`src/rtl/state_monitor.sv`:
```
`default_nettype none
// ============================================================================
//  Module      : state_monitor
//  Description : Receiving-end checker for a free-running state sequencer.
//                Locks onto the sequence, flags broken steps, counts errors
//                (saturating), pulses on wrap and one-hot decodes the state.
//  Revision    : 1.0 - initial release
// ============================================================================
module state_monitor #(
    parameter int STATE_W   = 4,
    parameter int STATE_NUM = 16,
    parameter int LOCK_CNT  = 3,
    parameter int ERR_CNT_W = 8
) (
    input  logic                 i_clk,
    input  logic                 i_rst_n,
    input  logic                 i_en,
    input  logic [STATE_W-1:0]   i_state,
    output logic                 o_locked,
    output logic                 o_err,
    output logic [ERR_CNT_W-1:0] o_err_cnt,
    output logic                 o_wrap,
    output logic [STATE_NUM-1:0] o_dec
);

    localparam int                 c_GC_W   = $clog2(LOCK_CNT + 1);
    localparam logic [c_GC_W-1:0]  c_LOCK   = c_GC_W'(LOCK_CNT);
    localparam logic [STATE_W:0]   c_NUM    = (STATE_W + 1)'(STATE_NUM);
    localparam logic [STATE_W-1:0] c_LAST   = STATE_W'(STATE_NUM - 1);

    localparam logic [1:0] c_IDLE   = 2'd0;
    localparam logic [1:0] c_SYNC   = 2'd1;
    localparam logic [1:0] c_LOCKED = 2'd2;

    logic [1:0]           fsm_q, fsm_d;
    logic [STATE_W-1:0]   prev_state_q;
    logic                 prev_en_q;
    logic [c_GC_W-1:0]    good_cnt_q, good_cnt_d;
    logic                 err_q, err_d;
    logic                 wrap_q, wrap_d;
    logic [ERR_CNT_W-1:0] err_cnt_q, err_cnt_d;
    logic [STATE_NUM-1:0] dec_q, dec_d;

    logic [STATE_W-1:0]   w_expected;
    logic                 w_in_range;
    logic                 w_good;
    logic                 w_wrap_step;

    // Expected sample: advance (with wrap at the last legal state) when the
    // previous sample was enabled, otherwise the sequencer holds.
    always_comb begin
        w_expected = prev_state_q;
        if (prev_en_q) begin
            w_expected = (prev_state_q == c_LAST) ? '0 : prev_state_q + 1'b1;
        end
        w_in_range  = ({1'b0, i_state} < c_NUM);
        w_good      = w_in_range && (i_state == w_expected);
        w_wrap_step = prev_en_q && (prev_state_q == c_LAST) && (i_state == '0);
    end

    // One-hot decode; out-of-range values match no bit and decode to zero.
    always_comb begin
        dec_d = '0;
        for (int k = 0; k < STATE_NUM; k++) begin
            dec_d[k] = (i_state == STATE_W'(k));
        end
    end

    // Lock FSM next-state, error/wrap pulses and saturating error count.
    always_comb begin
        fsm_d      = fsm_q;
        good_cnt_d = good_cnt_q;
        err_d      = 1'b0;
        wrap_d     = 1'b0;
        err_cnt_d  = err_cnt_q;
        case (fsm_q)
            c_IDLE: begin
                if (i_en) begin
                    fsm_d      = c_SYNC;
                    good_cnt_d = '0;
                end
            end
            c_SYNC: begin
                if (w_good) begin
                    if (prev_en_q) begin
                        if ((good_cnt_q + 1'b1) == c_LOCK) begin
                            fsm_d      = c_LOCKED;
                            good_cnt_d = '0;
                        end else begin
                            good_cnt_d = good_cnt_q + 1'b1;
                        end
                    end
                end else begin
                    good_cnt_d = '0;
                end
            end
            c_LOCKED: begin
                if (!w_good) begin
                    err_d      = 1'b1;
                    fsm_d      = c_SYNC;
                    good_cnt_d = '0;
                    if (err_cnt_q != '1) begin
                        err_cnt_d = err_cnt_q + 1'b1;
                    end
                end else if (w_wrap_step) begin
                    wrap_d = 1'b1;
                end
            end
            default: begin
                fsm_d      = c_IDLE;
                good_cnt_d = '0;
            end
        endcase
    end

    // State and output registers; the previous sample is recaptured every edge.
    always_ff @(posedge i_clk or negedge i_rst_n) begin
        if (!i_rst_n) begin
            fsm_q        <= c_IDLE;
            prev_state_q <= '0;
            prev_en_q    <= 1'b0;
            good_cnt_q   <= '0;
            err_q        <= 1'b0;
            wrap_q       <= 1'b0;
            err_cnt_q    <= '0;
            dec_q        <= '0;
        end else begin
            fsm_q        <= fsm_d;
            prev_state_q <= i_state;
            prev_en_q    <= i_en;
            good_cnt_q   <= good_cnt_d;
            err_q        <= err_d;
            wrap_q       <= wrap_d;
            err_cnt_q    <= err_cnt_d;
            dec_q        <= dec_d;
        end
    end

    assign o_locked  = (fsm_q == c_LOCKED);
    assign o_err     = err_q;
    assign o_wrap    = wrap_q;
    assign o_err_cnt = err_cnt_q;
    assign o_dec     = dec_q;

endmodule
`default_nettype wire

```
`config.mk`:
```
export PLATFORM = asap7
export DESIGN_NAME = state_monitor
export DESIGN_NICKNAME = d
export VERILOG_FILES = /design/src/rtl/state_monitor.sv
export SDC_FILE = /design/constraint.sdc
export NUM_CORES = 1
export LEC_CHECK = 0
export ABC_AREA = 1
export BUFFER_PORTS_ARGS = -buffer_cell BUFx2_ASAP7_75t_R
export CAP_MARGIN = 15
export CORE_ASPECT_RATIO = 1.25
export CORE_MARGIN = 1.2
export CORE_UTILIZATION = 35
export CORNER = TC
export DETAILED_ROUTE_END_ITERATION = 8
export GPL_ROUTABILITY_DRIVEN = 0
export PLACE_DENSITY = 0.54
export SKIP_LAST_GASP = 1
export SYNTH_ARGS = -nofsm -noshare
export SYNTH_HDL_FRONTEND = slang
export SYNTH_SLANG_ARGS = --single-unit
```
`constraint.sdc`:
```
# times in ps, capacitances in fF
create_clock -name i_clk -period 410 [get_ports i_clk]
set_input_delay 82 -clock i_clk [delete_from_list [all_inputs] [get_ports i_clk]]
set_output_delay 82 -clock i_clk [all_outputs]
set_load 1 [all_outputs]
```
==> metrics.txt, run 1 <==
outcome=finished clean; CP Class=reg -> reg; Tcrit/Tclk final=76.58%; FF/Latch Area=approximately 13 sq um; post-CTS setup buffer count=0; Die ar.=~130 sq um; Cells on Worst Hold Path=1; Worst-Margin Slew=approximately 150 ps; Die Y=around 12 microns; cells after synthesis=approximately 190; hold bufs inserted after CTS=0; Max Slew Vio Count=0; hold path endpoint=prev_en_q; f_max=roughly 3200 MHz; Reg-to-Reg Start=o_err_cnt[0]; reg2reg end=o_err_cnt[1]; register bit total from synthesis=35; final worst slack=approximately 96 ps; Final min period=between 300 and 400 ps; pre-CTS WS=~68 ps; Root Driver=BUFx2; ANT cells=0; Worst setup EP type=register; vias in the first global route=approximately 1.6k; filler instances=around 440; ratio of cells with drive above 1 in the final layout=27.52%; drt drc=0; leakage power=between 20 and 25 nW; Fin Clk Skew=around 5.4 ps; clk buf depth=2; commonest non-fill, non-tap cell in the layout=BUFx2; Post-Route Utilization=between 40% and 50%; Inst Count DP=about 320; CTS tree=done; WP buf/inv=1; Worst path slowest cell=DFFASRHQNx1; Worst Hold Class=in -> reg; Initial Utilization=~36%; IO buf count=33; Multi-input gate area=around 12 sq um; MaxCap Viol Count=0; worst-skew pair later-pin latency=54 ps; largest net degree at the start of global routing=36; Largest delay share family, worst path=simple AND/OR/NAND/NOR gates; yosys warns=1; reg2reg path depth=10; setup_tns=0 ps; crit path cell chain=NOR2x1 > AND2x2 > NAND2x1 > NOR2x1 > NAND2x1 > NOR2x2 > NAND2x2 > INVx5 > OAI21x1 > NAND2x1; clk sink count=35; RSZ-0062 raised after global routing=false; grt ovf=0; clk slew on worst S/H paths=about 36 ps; Seq/Total Area, Yosys=a little under half; DPL Wire Length=335.7 microns; WL/cell=1.330 microns; drt via density=about 5.0; CP Max Fanout=8; Area Overhead vs Synth=23.07%; num rows=36; post-route ant nets=0; DR pass1 iterations=2; commonest non-fill, non-tap cells in the layout=BUFx2, INVx1, DFFASRHQNx1, TIEHIx1, NOR2x1; Hold Path Origin=i_en; die width=approximately 10 microns; r2r setup slk=slightly below 100 ps; Tot GR Track Use=4.546%; syn avg cell area=0.1484 sq um; # setup viols final=0; power density over the cells=6338 nW/um^2; DR iter-0 viols=30; number of buffers created by CTS=5; worst hold margin=between 20 and 25 ps; Core Region=about 77 sq um; CP Launch Type=register; first-pass GRT wire length=~740 microns; Final Hold Viols=0; IO Pins=34; critical path arrival=roughly 360 ps; Final nets=~260; Critical Path Max Stage Delay=approximately 84 ps; Resize count post-CTS=0; worst rel slew slack=about half; post-synth cell types=29; via count=approximately 1.7k; Worst VDD drop=approximately 0.0019 V; routed wire length=439 microns; Required @ worst endpoint=~460 ps; CTS H-tree lvls=2; critical path's most frequent cell=NAND2x1; Cell Count, Final, Fillers Out=330; Cell Area, Synth=between 20 and 30 sq um
[final cells by class]
cell class                      count  area share, %
Clock buffer                        6          1.665
Clock inverter                      2         0.5124
Inverter                           43          5.935
Multi-Input combinational cell    104          35.35
Sequential cell                    35          38.86
Tap cell                           72          6.149
Tie cell                           35          4.483
Timing Repair Buffer               33          7.045
[sequential cells by signal, indices dropped and copies added (netlist names)]
signal / cells
prev_state_q: 4
o_err_cnt: 8
o_err: 1
good_cnt_q: 2
fsm_q: 2
o_dec: 16
prev_en_q: 1
o_wrap: 1
[metrics by stage]
step	power, mW	cell area, sq um
2_1_floorplan	0.1435	29.23
3_3_place_gp	0.1568	33.40
3_5_place_dp	0.1570	33.40
4_1_cts	0.2191	34.15
5_1_grt	0.2273	34.15
6_report	0.2164	34.15
[synthesized netlist by cell type (all sizes together)]
| master | n | area, sq um |
|---|---|---|
| INV | 43 | 2.027 |
| DFFASRHQN | 35 | 13.27 |
| NOR2 | 21 | 2.070 |
| NAND2 | 19 | 1.954 |
| AND3 | 10 | 0.8748 |
| AND4 | 10 | 1.021 |
| OAI21 | 9 | 1.050 |
| XOR2 | 9 | 1.458 |
| NAND3 | 7 | 1.123 |
| AOI21 | 6 | 0.6998 |
| BUF | 4 | 0.3353 |
| AND2 | 3 | 0.2624 |
| AO21 | 2 | 0.1750 |
| NOR3 | 2 | 0.4520 |
| XNOR2 | 2 | 0.3353 |
| AO31 | 1 | 0.2333 |
| AOI211 | 1 | 0.1750 |
| OA21 | 1 | 0.1021 |
| OR3 | 1 | 0.08748 |
| TIEHI | 1 | 0.04374 |
[how the worst max path moves through the flow]
stage	from	to	slack, ps	depth (start not counted)
floorplan	prev_en_q	o_err_cnt[0]	115	9
global placement	i_state[3]	o_err_cnt[0]	72	8
detailed placement	i_state[3]	o_err_cnt[3]	68	9
CTS	prev_en_q	o_err_cnt[0]	93	9
global route	prev_en_q	o_err_cnt[0]	79	9
finish	o_err_cnt[0]	o_err_cnt[1]	96	10
[power breakdown]
part | internal [mW] | leakage, nW | switching (mW) | total, mW
Sequential | 0.0752 | 5.33 | 0.00834 | 0.0835
Combinational | 0.0289 | 15.4 | 0.0414 | 0.0703
Clock | 0.0252 | 0.853 | 0.0374 | 0.0626
[per-layer routing]
metal / vias up / wire length (microns) / global-route usage (%)
M1: 675 / - / -
M2: 895 / 182 / 9.238
M3: 61 / 212 / 9.321
M4: 21 / 21 / 1.615
M5: 0 / 23 / 2.058
M6: 0 / 0 / 0
M7: - / 0 / 0
[logic make-up after synthesis]
family | synth area share [%]
xor+xnor | 6.463
other cells | 0.1576
flops | 47.82
compound gates | 8.776
buf+inv | 8.513
simple gates | 28.27
Note: power is estimated with default switching activity, not from simulation.
==> run 2, diff against run 1 <==
--- a/config.mk
+++ b/config.mk
@@ -14,7 +14,7 @@
 export CORNER = TC
 export DETAILED_ROUTE_END_ITERATION = 8
 export GPL_ROUTABILITY_DRIVEN = 0
-export PLACE_DENSITY = 0.54
+export PLACE_DENSITY = 0.56
 export SKIP_LAST_GASP = 1
 export SYNTH_ARGS = -nofsm -noshare
 export SYNTH_HDL_FRONTEND = slang
==> constraint.sdc (replaced) <==
# times in ps, capacitances in fF
create_clock -name i_clk -period 255 [get_ports i_clk]
set_input_delay 51 -clock i_clk [delete_from_list [all_inputs] [get_ports i_clk]]
set_output_delay 51 -clock i_clk [all_outputs]
set_load 1 [all_outputs]
==> metrics.txt, run 2 (synthesis gave the netlist of run 1 again) <==
clk slew on worst S/H paths=37 ps; f_max=3331 MHz; Post-Route Utilization=48.74%; CTS tree=done; final worst slack=-45.17 ps; Area Overhead vs Synth=34.63%; Worst setup EP type=register; Inst Count DP=~340; drt drc=0; die width=approximately 10 microns; failing checks=negative setup slack; Tcrit/Tclk final=117.7%; Required @ worst endpoint=around 290 ps; CP Class=reg -> reg; worst-skew pair later-pin latency=53 ps; Reg-to-Reg Start=prev_en_q; hold path endpoint=prev_en_q; Worst Hold Class=in -> reg; filler instances=~430; Cells on Worst Hold Path=2; Worst path slowest cell=DFFASRHQNx1; grt ovf=0; reg2reg path depth=11; CTS H-tree lvls=2; Fin Clk Skew=~5.2 ps; critical path arrival=about 340 ps; routed wire length=approximately 460 microns; r2r setup slk=-45 ps; via count=~1.8k; Die ar.=128.0 sq um; Worst-Margin Slew=151.4 ps; Hold Path Origin=i_en; power density over the cells=a little over 10000 nW/um^2; DPL Wire Length=approximately 350 microns; num rows=36; ratio of cells with drive above 1 in the final layout=37.33%; max reg flops=16; first-pass GRT wire length=slightly below 800 microns; DR pass1 iterations=4; Final Hold Viols=0; RSZ-0062 raised after global routing=true; CP Max Fanout=4; Final nets=a little under 300; reg2reg end=fsm_q[0]; number of buffers created by CTS=5; WL/cell=between 1 and 1.5 microns; Die Y=12.35 microns; Worst VDD drop=approximately 0.0024 V; Core Region=approximately 77 sq um; ANT cells=0; Tot GR Track Use=between 4 and 5%; outcome=finished, violations left; critical path's most frequent cell=AOI21x1; largest net degree at the start of global routing=36; MaxCap Viol Count=0; Cell Count, Final, Fillers Out=about 360; Max Slew Vio Count=0; Critical Path Max Stage Delay=about 84 ps; clk buf depth=2; Initial Utilization=between 30% and 40%; # setup viols final=14; IO Pins=34; IO buf count=33; clk sink count=35; leakage power=around 27 nW; Final min period=around 300 ps; commonest non-fill, non-tap cell in the layout=BUFx2; vias in the first global route=1775; Root Driver=BUFx2; crit path cell chain=BUFx3 > AOI21x1 > INVx1 > NOR2x1 > NOR3x2 > NAND2x2 > NOR2x2 > BUFx6f > AOI21x1 > AOI21x1 > NOR2x1; DR iter-0 viols=14; drt via density=about 4.9; worst rel slew slack=a little over half; CP Launch Type=register; commonest non-fill, non-tap cells in the layout=BUFx2, INVx1, DFFASRHQNx1, TIEHIx1, BUFx3; post-route ant nets=0
run 2: worst max-delay path: cells and delay by family (launching register included):
kind            cells  cell delay (ps)
buf+inv             3               67
simple gates        5               93
compound gates      3               36
flops               1               84
run 2: final cells by class:
class	instances	area [sq um]	area share (%)
Multi-Input combinational cell	105	12.33	33.02
Tap cell	72	2.100	5.621
Tie cell	35	1.531	4.098
Clock buffer	6	0.5686	1.522
Sequential cell	35	13.27	35.52
Inverter	43	2.056	5.504
Clock inverter	2	0.1750	0.4684
Timing Repair Buffer	66	5.322	14.25
run 2: worst max path at each step:
| stage | slack, ps | end | startpoint | cells after the start |
|---|---|---|---|---|
| global placement | -36 | o_err_cnt[6] | prev_en_q | 9 |
| detailed placement | -42 | o_err_cnt[3] | prev_en_q | 9 |
| finish | -45 | fsm_q[0] | prev_en_q | 11 |
| CTS | -44 | fsm_q[0] | prev_en_q | 11 |
| global route | -58 | fsm_q[0] | prev_en_q | 11 |
| floorplan | -35 | o_err_cnt[0] | prev_en_q | 9 |
run 2: per-stage QoR:
| stage | setup slack (ps) | instance area [sq um] | setup TNS, ps | hold slack, ps | total power, mW |
|---|---|---|---|---|---|
| 6_report | -45.17 | 37.35 | -466.8 | 10.21 | 0.3799 |
| 5_1_grt | -57.85 | 37.35 | -633.1 | 6.448 | 0.3975 |
| 3_3_place_gp | -36.45 | 35.30 | -360.1 | 58.86 | 0.2745 |
| 3_5_place_dp | -41.51 | 35.30 | -402.5 | 58.91 | 0.2747 |
| 4_1_cts | -44.27 | 36.93 | -480.9 | 8.915 | 0.3834 |
| 2_1_floorplan | -34.57 | 29.29 | -324.1 | 29.84 | 0.2314 |
run 2: report_power, final:
part	switching, mW	leakage, nW	total (mW)	internal, mW
Clock	0.0594	0.853	0.0999	0.0405
Sequential	0.00905	5.33	0.130	0.121
Combinational	0.0782	20.5	0.150	0.0718
run 2: per-layer routing:
layer	GRT usage, %	routed length [microns]
M2	9.558	179
M3	10.17	236
M4	1.304	23
M5	1.993	21
M6	0	0
M7	0	0
run 2: repair_timing:
item,in CTS,in global routing
gates resized for setup,3,2
gates cloned,1,0
hold buffers,2,0
pin swaps,8,0
endpoints found under the hold margin,2,0
setup buffers,6,4
setup endpoints to repair,15,15
==> run 3, diff against run 2 <==
==> constraint.sdc (replaced) <==
# times in ps, capacitances in fF
create_clock -name i_clk -period 255 [get_ports i_clk]
set_input_delay 38.25 -clock i_clk [delete_from_list [all_inputs] [get_ports i_clk]]
set_output_delay 38.25 -clock i_clk [all_outputs]
set_load 1 [all_outputs]
==> metrics.txt, run 3 (synthesis gave the netlist of run 1 again) <==
Cell Count, Final, Fillers Out=about 360; routed wire length=roughly 460 microns; Final nets=298; Worst VDD drop=between 0.002 and 0.0025 V; RSZ-0062 raised after global routing=true; CP Launch Type=register; Worst Hold Class=in -> async; first-pass GRT wire length=between 700 and 800 microns; IO Pins=34; max reg flops=16; commonest non-fill, non-tap cell in the layout=BUFx2; Final Hold Viols=0; grt ovf=0; clk sink count=35; failing checks=negative setup slack; filler instances=approximately 430; worst rel slew slack=52.60%; reg2reg end=fsm_q[0]; vias in the first global route=between 1.5k and 2k; largest net degree at the start of global routing=36; clk buf depth=2; final worst slack=-43.53 ps; crit path to=fsm_q[0]; Tot GR Track Use=~4.7%; Worst setup EP type=register; Tcrit/Tclk final=117.1%; Initial Utilization=between 30% and 40%; DR pass1 iterations=3; Fin Clk Skew=between 5 and 6 ps; ANT cells=0; MaxCap Viol Count=0; power density over the cells=about 10000 nW/um^2; Core Region=76.63 sq um; Most Crowded Layer GR=M3; commonest non-fill, non-tap cells in the layout=BUFx2, INVx1, DFFASRHQNx1, TIEHIx1, BUFx3; outcome=finished, violations left; CTS tree=done; drt via density=between 4 and 5; reg2reg path depth=11; critical path arrival=~330 ps; DPL Wire Length=between 300 and 400 microns; M3 Use GR=under 10%; num rows=36; Required @ worst endpoint=roughly 290 ps; ratio of cells with drive above 1 in the final layout=37.33%; Worst-Margin Slew=151.7 ps; Final min period=about 300 ps; Root Driver=BUFx2; WL/cell=about 1.3 microns; Die Y=approximately 12 microns; Max Slew Vio Count=0; worst-skew pair later-pin latency=~53 ps; die width=just over 10 microns; Die ar.=between 100 and 150 sq um; # setup viols final=14; Inst Count DP=between 300 and 400; CP Class=reg -> reg; leakage power=roughly 26 nW; post-route ant nets=0; CTS H-tree lvls=2; Area Overhead vs Synth=34.52%; IO buf count=33; r2r setup slk=-44 ps; clk slew on worst S/H paths=approximately 37 ps; Worst setup startpoint=prev_en_q; via count=1785; Reg-to-Reg Start=prev_en_q; M4 Use GR=1.242%; number of buffers created by CTS=5; Post-Route Utilization=48.71%; CP Max Fanout=4; drt drc=0; f_max=between 3000 and 4000 MHz; GR Layer Usage M2=9.643%; DR iter-0 viols=11
run 3: repair_timing:
action | in CTS | in global routing
setup buffers | 3 | 5
endpoints found under the setup margin | 15 | 15
hold endpoints to repair | 2 | 1
hold buffers | 3 | 1
pin swaps | 8 | 1
cloned | 1 | 0
gates resized for setup | 3 | 2
run 3: critical path, stage by stage, from the launching register on:
cell and delay (ps):
DFFASRHQNx1 84, BUFx3 30, AOI21x1 11, INVx1 12
NOR2x1 23, NOR3x2 19, NAND2x2 18, NOR2x2 22
BUFx6f 25, AOI21x1 12, AOI21x1 12, NOR2x1 11
run 3: area by class of cell:
type                            instances  area (sq um)  area share, %
Sequential cell                        35         13.27          35.55
Multi-Input combinational cell        105         12.33          33.05
Timing Repair Buffer                   66         5.293          14.18
Tap cell                               72         2.100          5.625
Inverter                               43         2.056          5.508
Tie cell                               35         1.531          4.102
Clock buffer                            6        0.5686          1.523
Clock inverter                          2        0.1750         0.4688
run 3: worst min-delay path by stage:
stage	depth (start not counted)	endpoint	slack [ps]	startpoint
detailed placement	1	prev_en_q	46	i_en
global placement	1	prev_en_q	46	i_en
floorplan	0	fsm_q[0]	17	i_rst_n
CTS	2	prev_state_q[2]	0.3	i_state[2]
global route	2	prev_state_q[3]	5	i_state[3]
finish	1	o_dec[11]	6	i_rst_n
run 3: power by group:
part | switching, mW | internal [mW]
combinational | 0.0776 | 0.0715
sequential | 0.00931 | 0.121
clock | 0.0593 | 0.0405
run 3: metal layers:
layer	wire length [microns]	vias up
M1	-	743
M2	181	961
M6	0	0
M5	21	0
M7	0	-
M3	231	59
M4	21	22
run 3: metrics by stage:
step,worst slack [ps],area [sq um],TNS (ps),power (mW),hold slack (ps)
after floorplan,-34.57,29.29,-324.1,0.2314,17.09
after global placement,-36.45,35.30,-360.1,0.2745,46.11
after detailed placement,-41.51,35.30,-402.5,0.2747,46.16
after CTS,-44.64,36.74,-478.6,0.3795,0.3388
after global routing,-58.61,37.32,-640.3,0.3969,5.277
final,-43.53,37.32,-461.1,0.3791,6.250
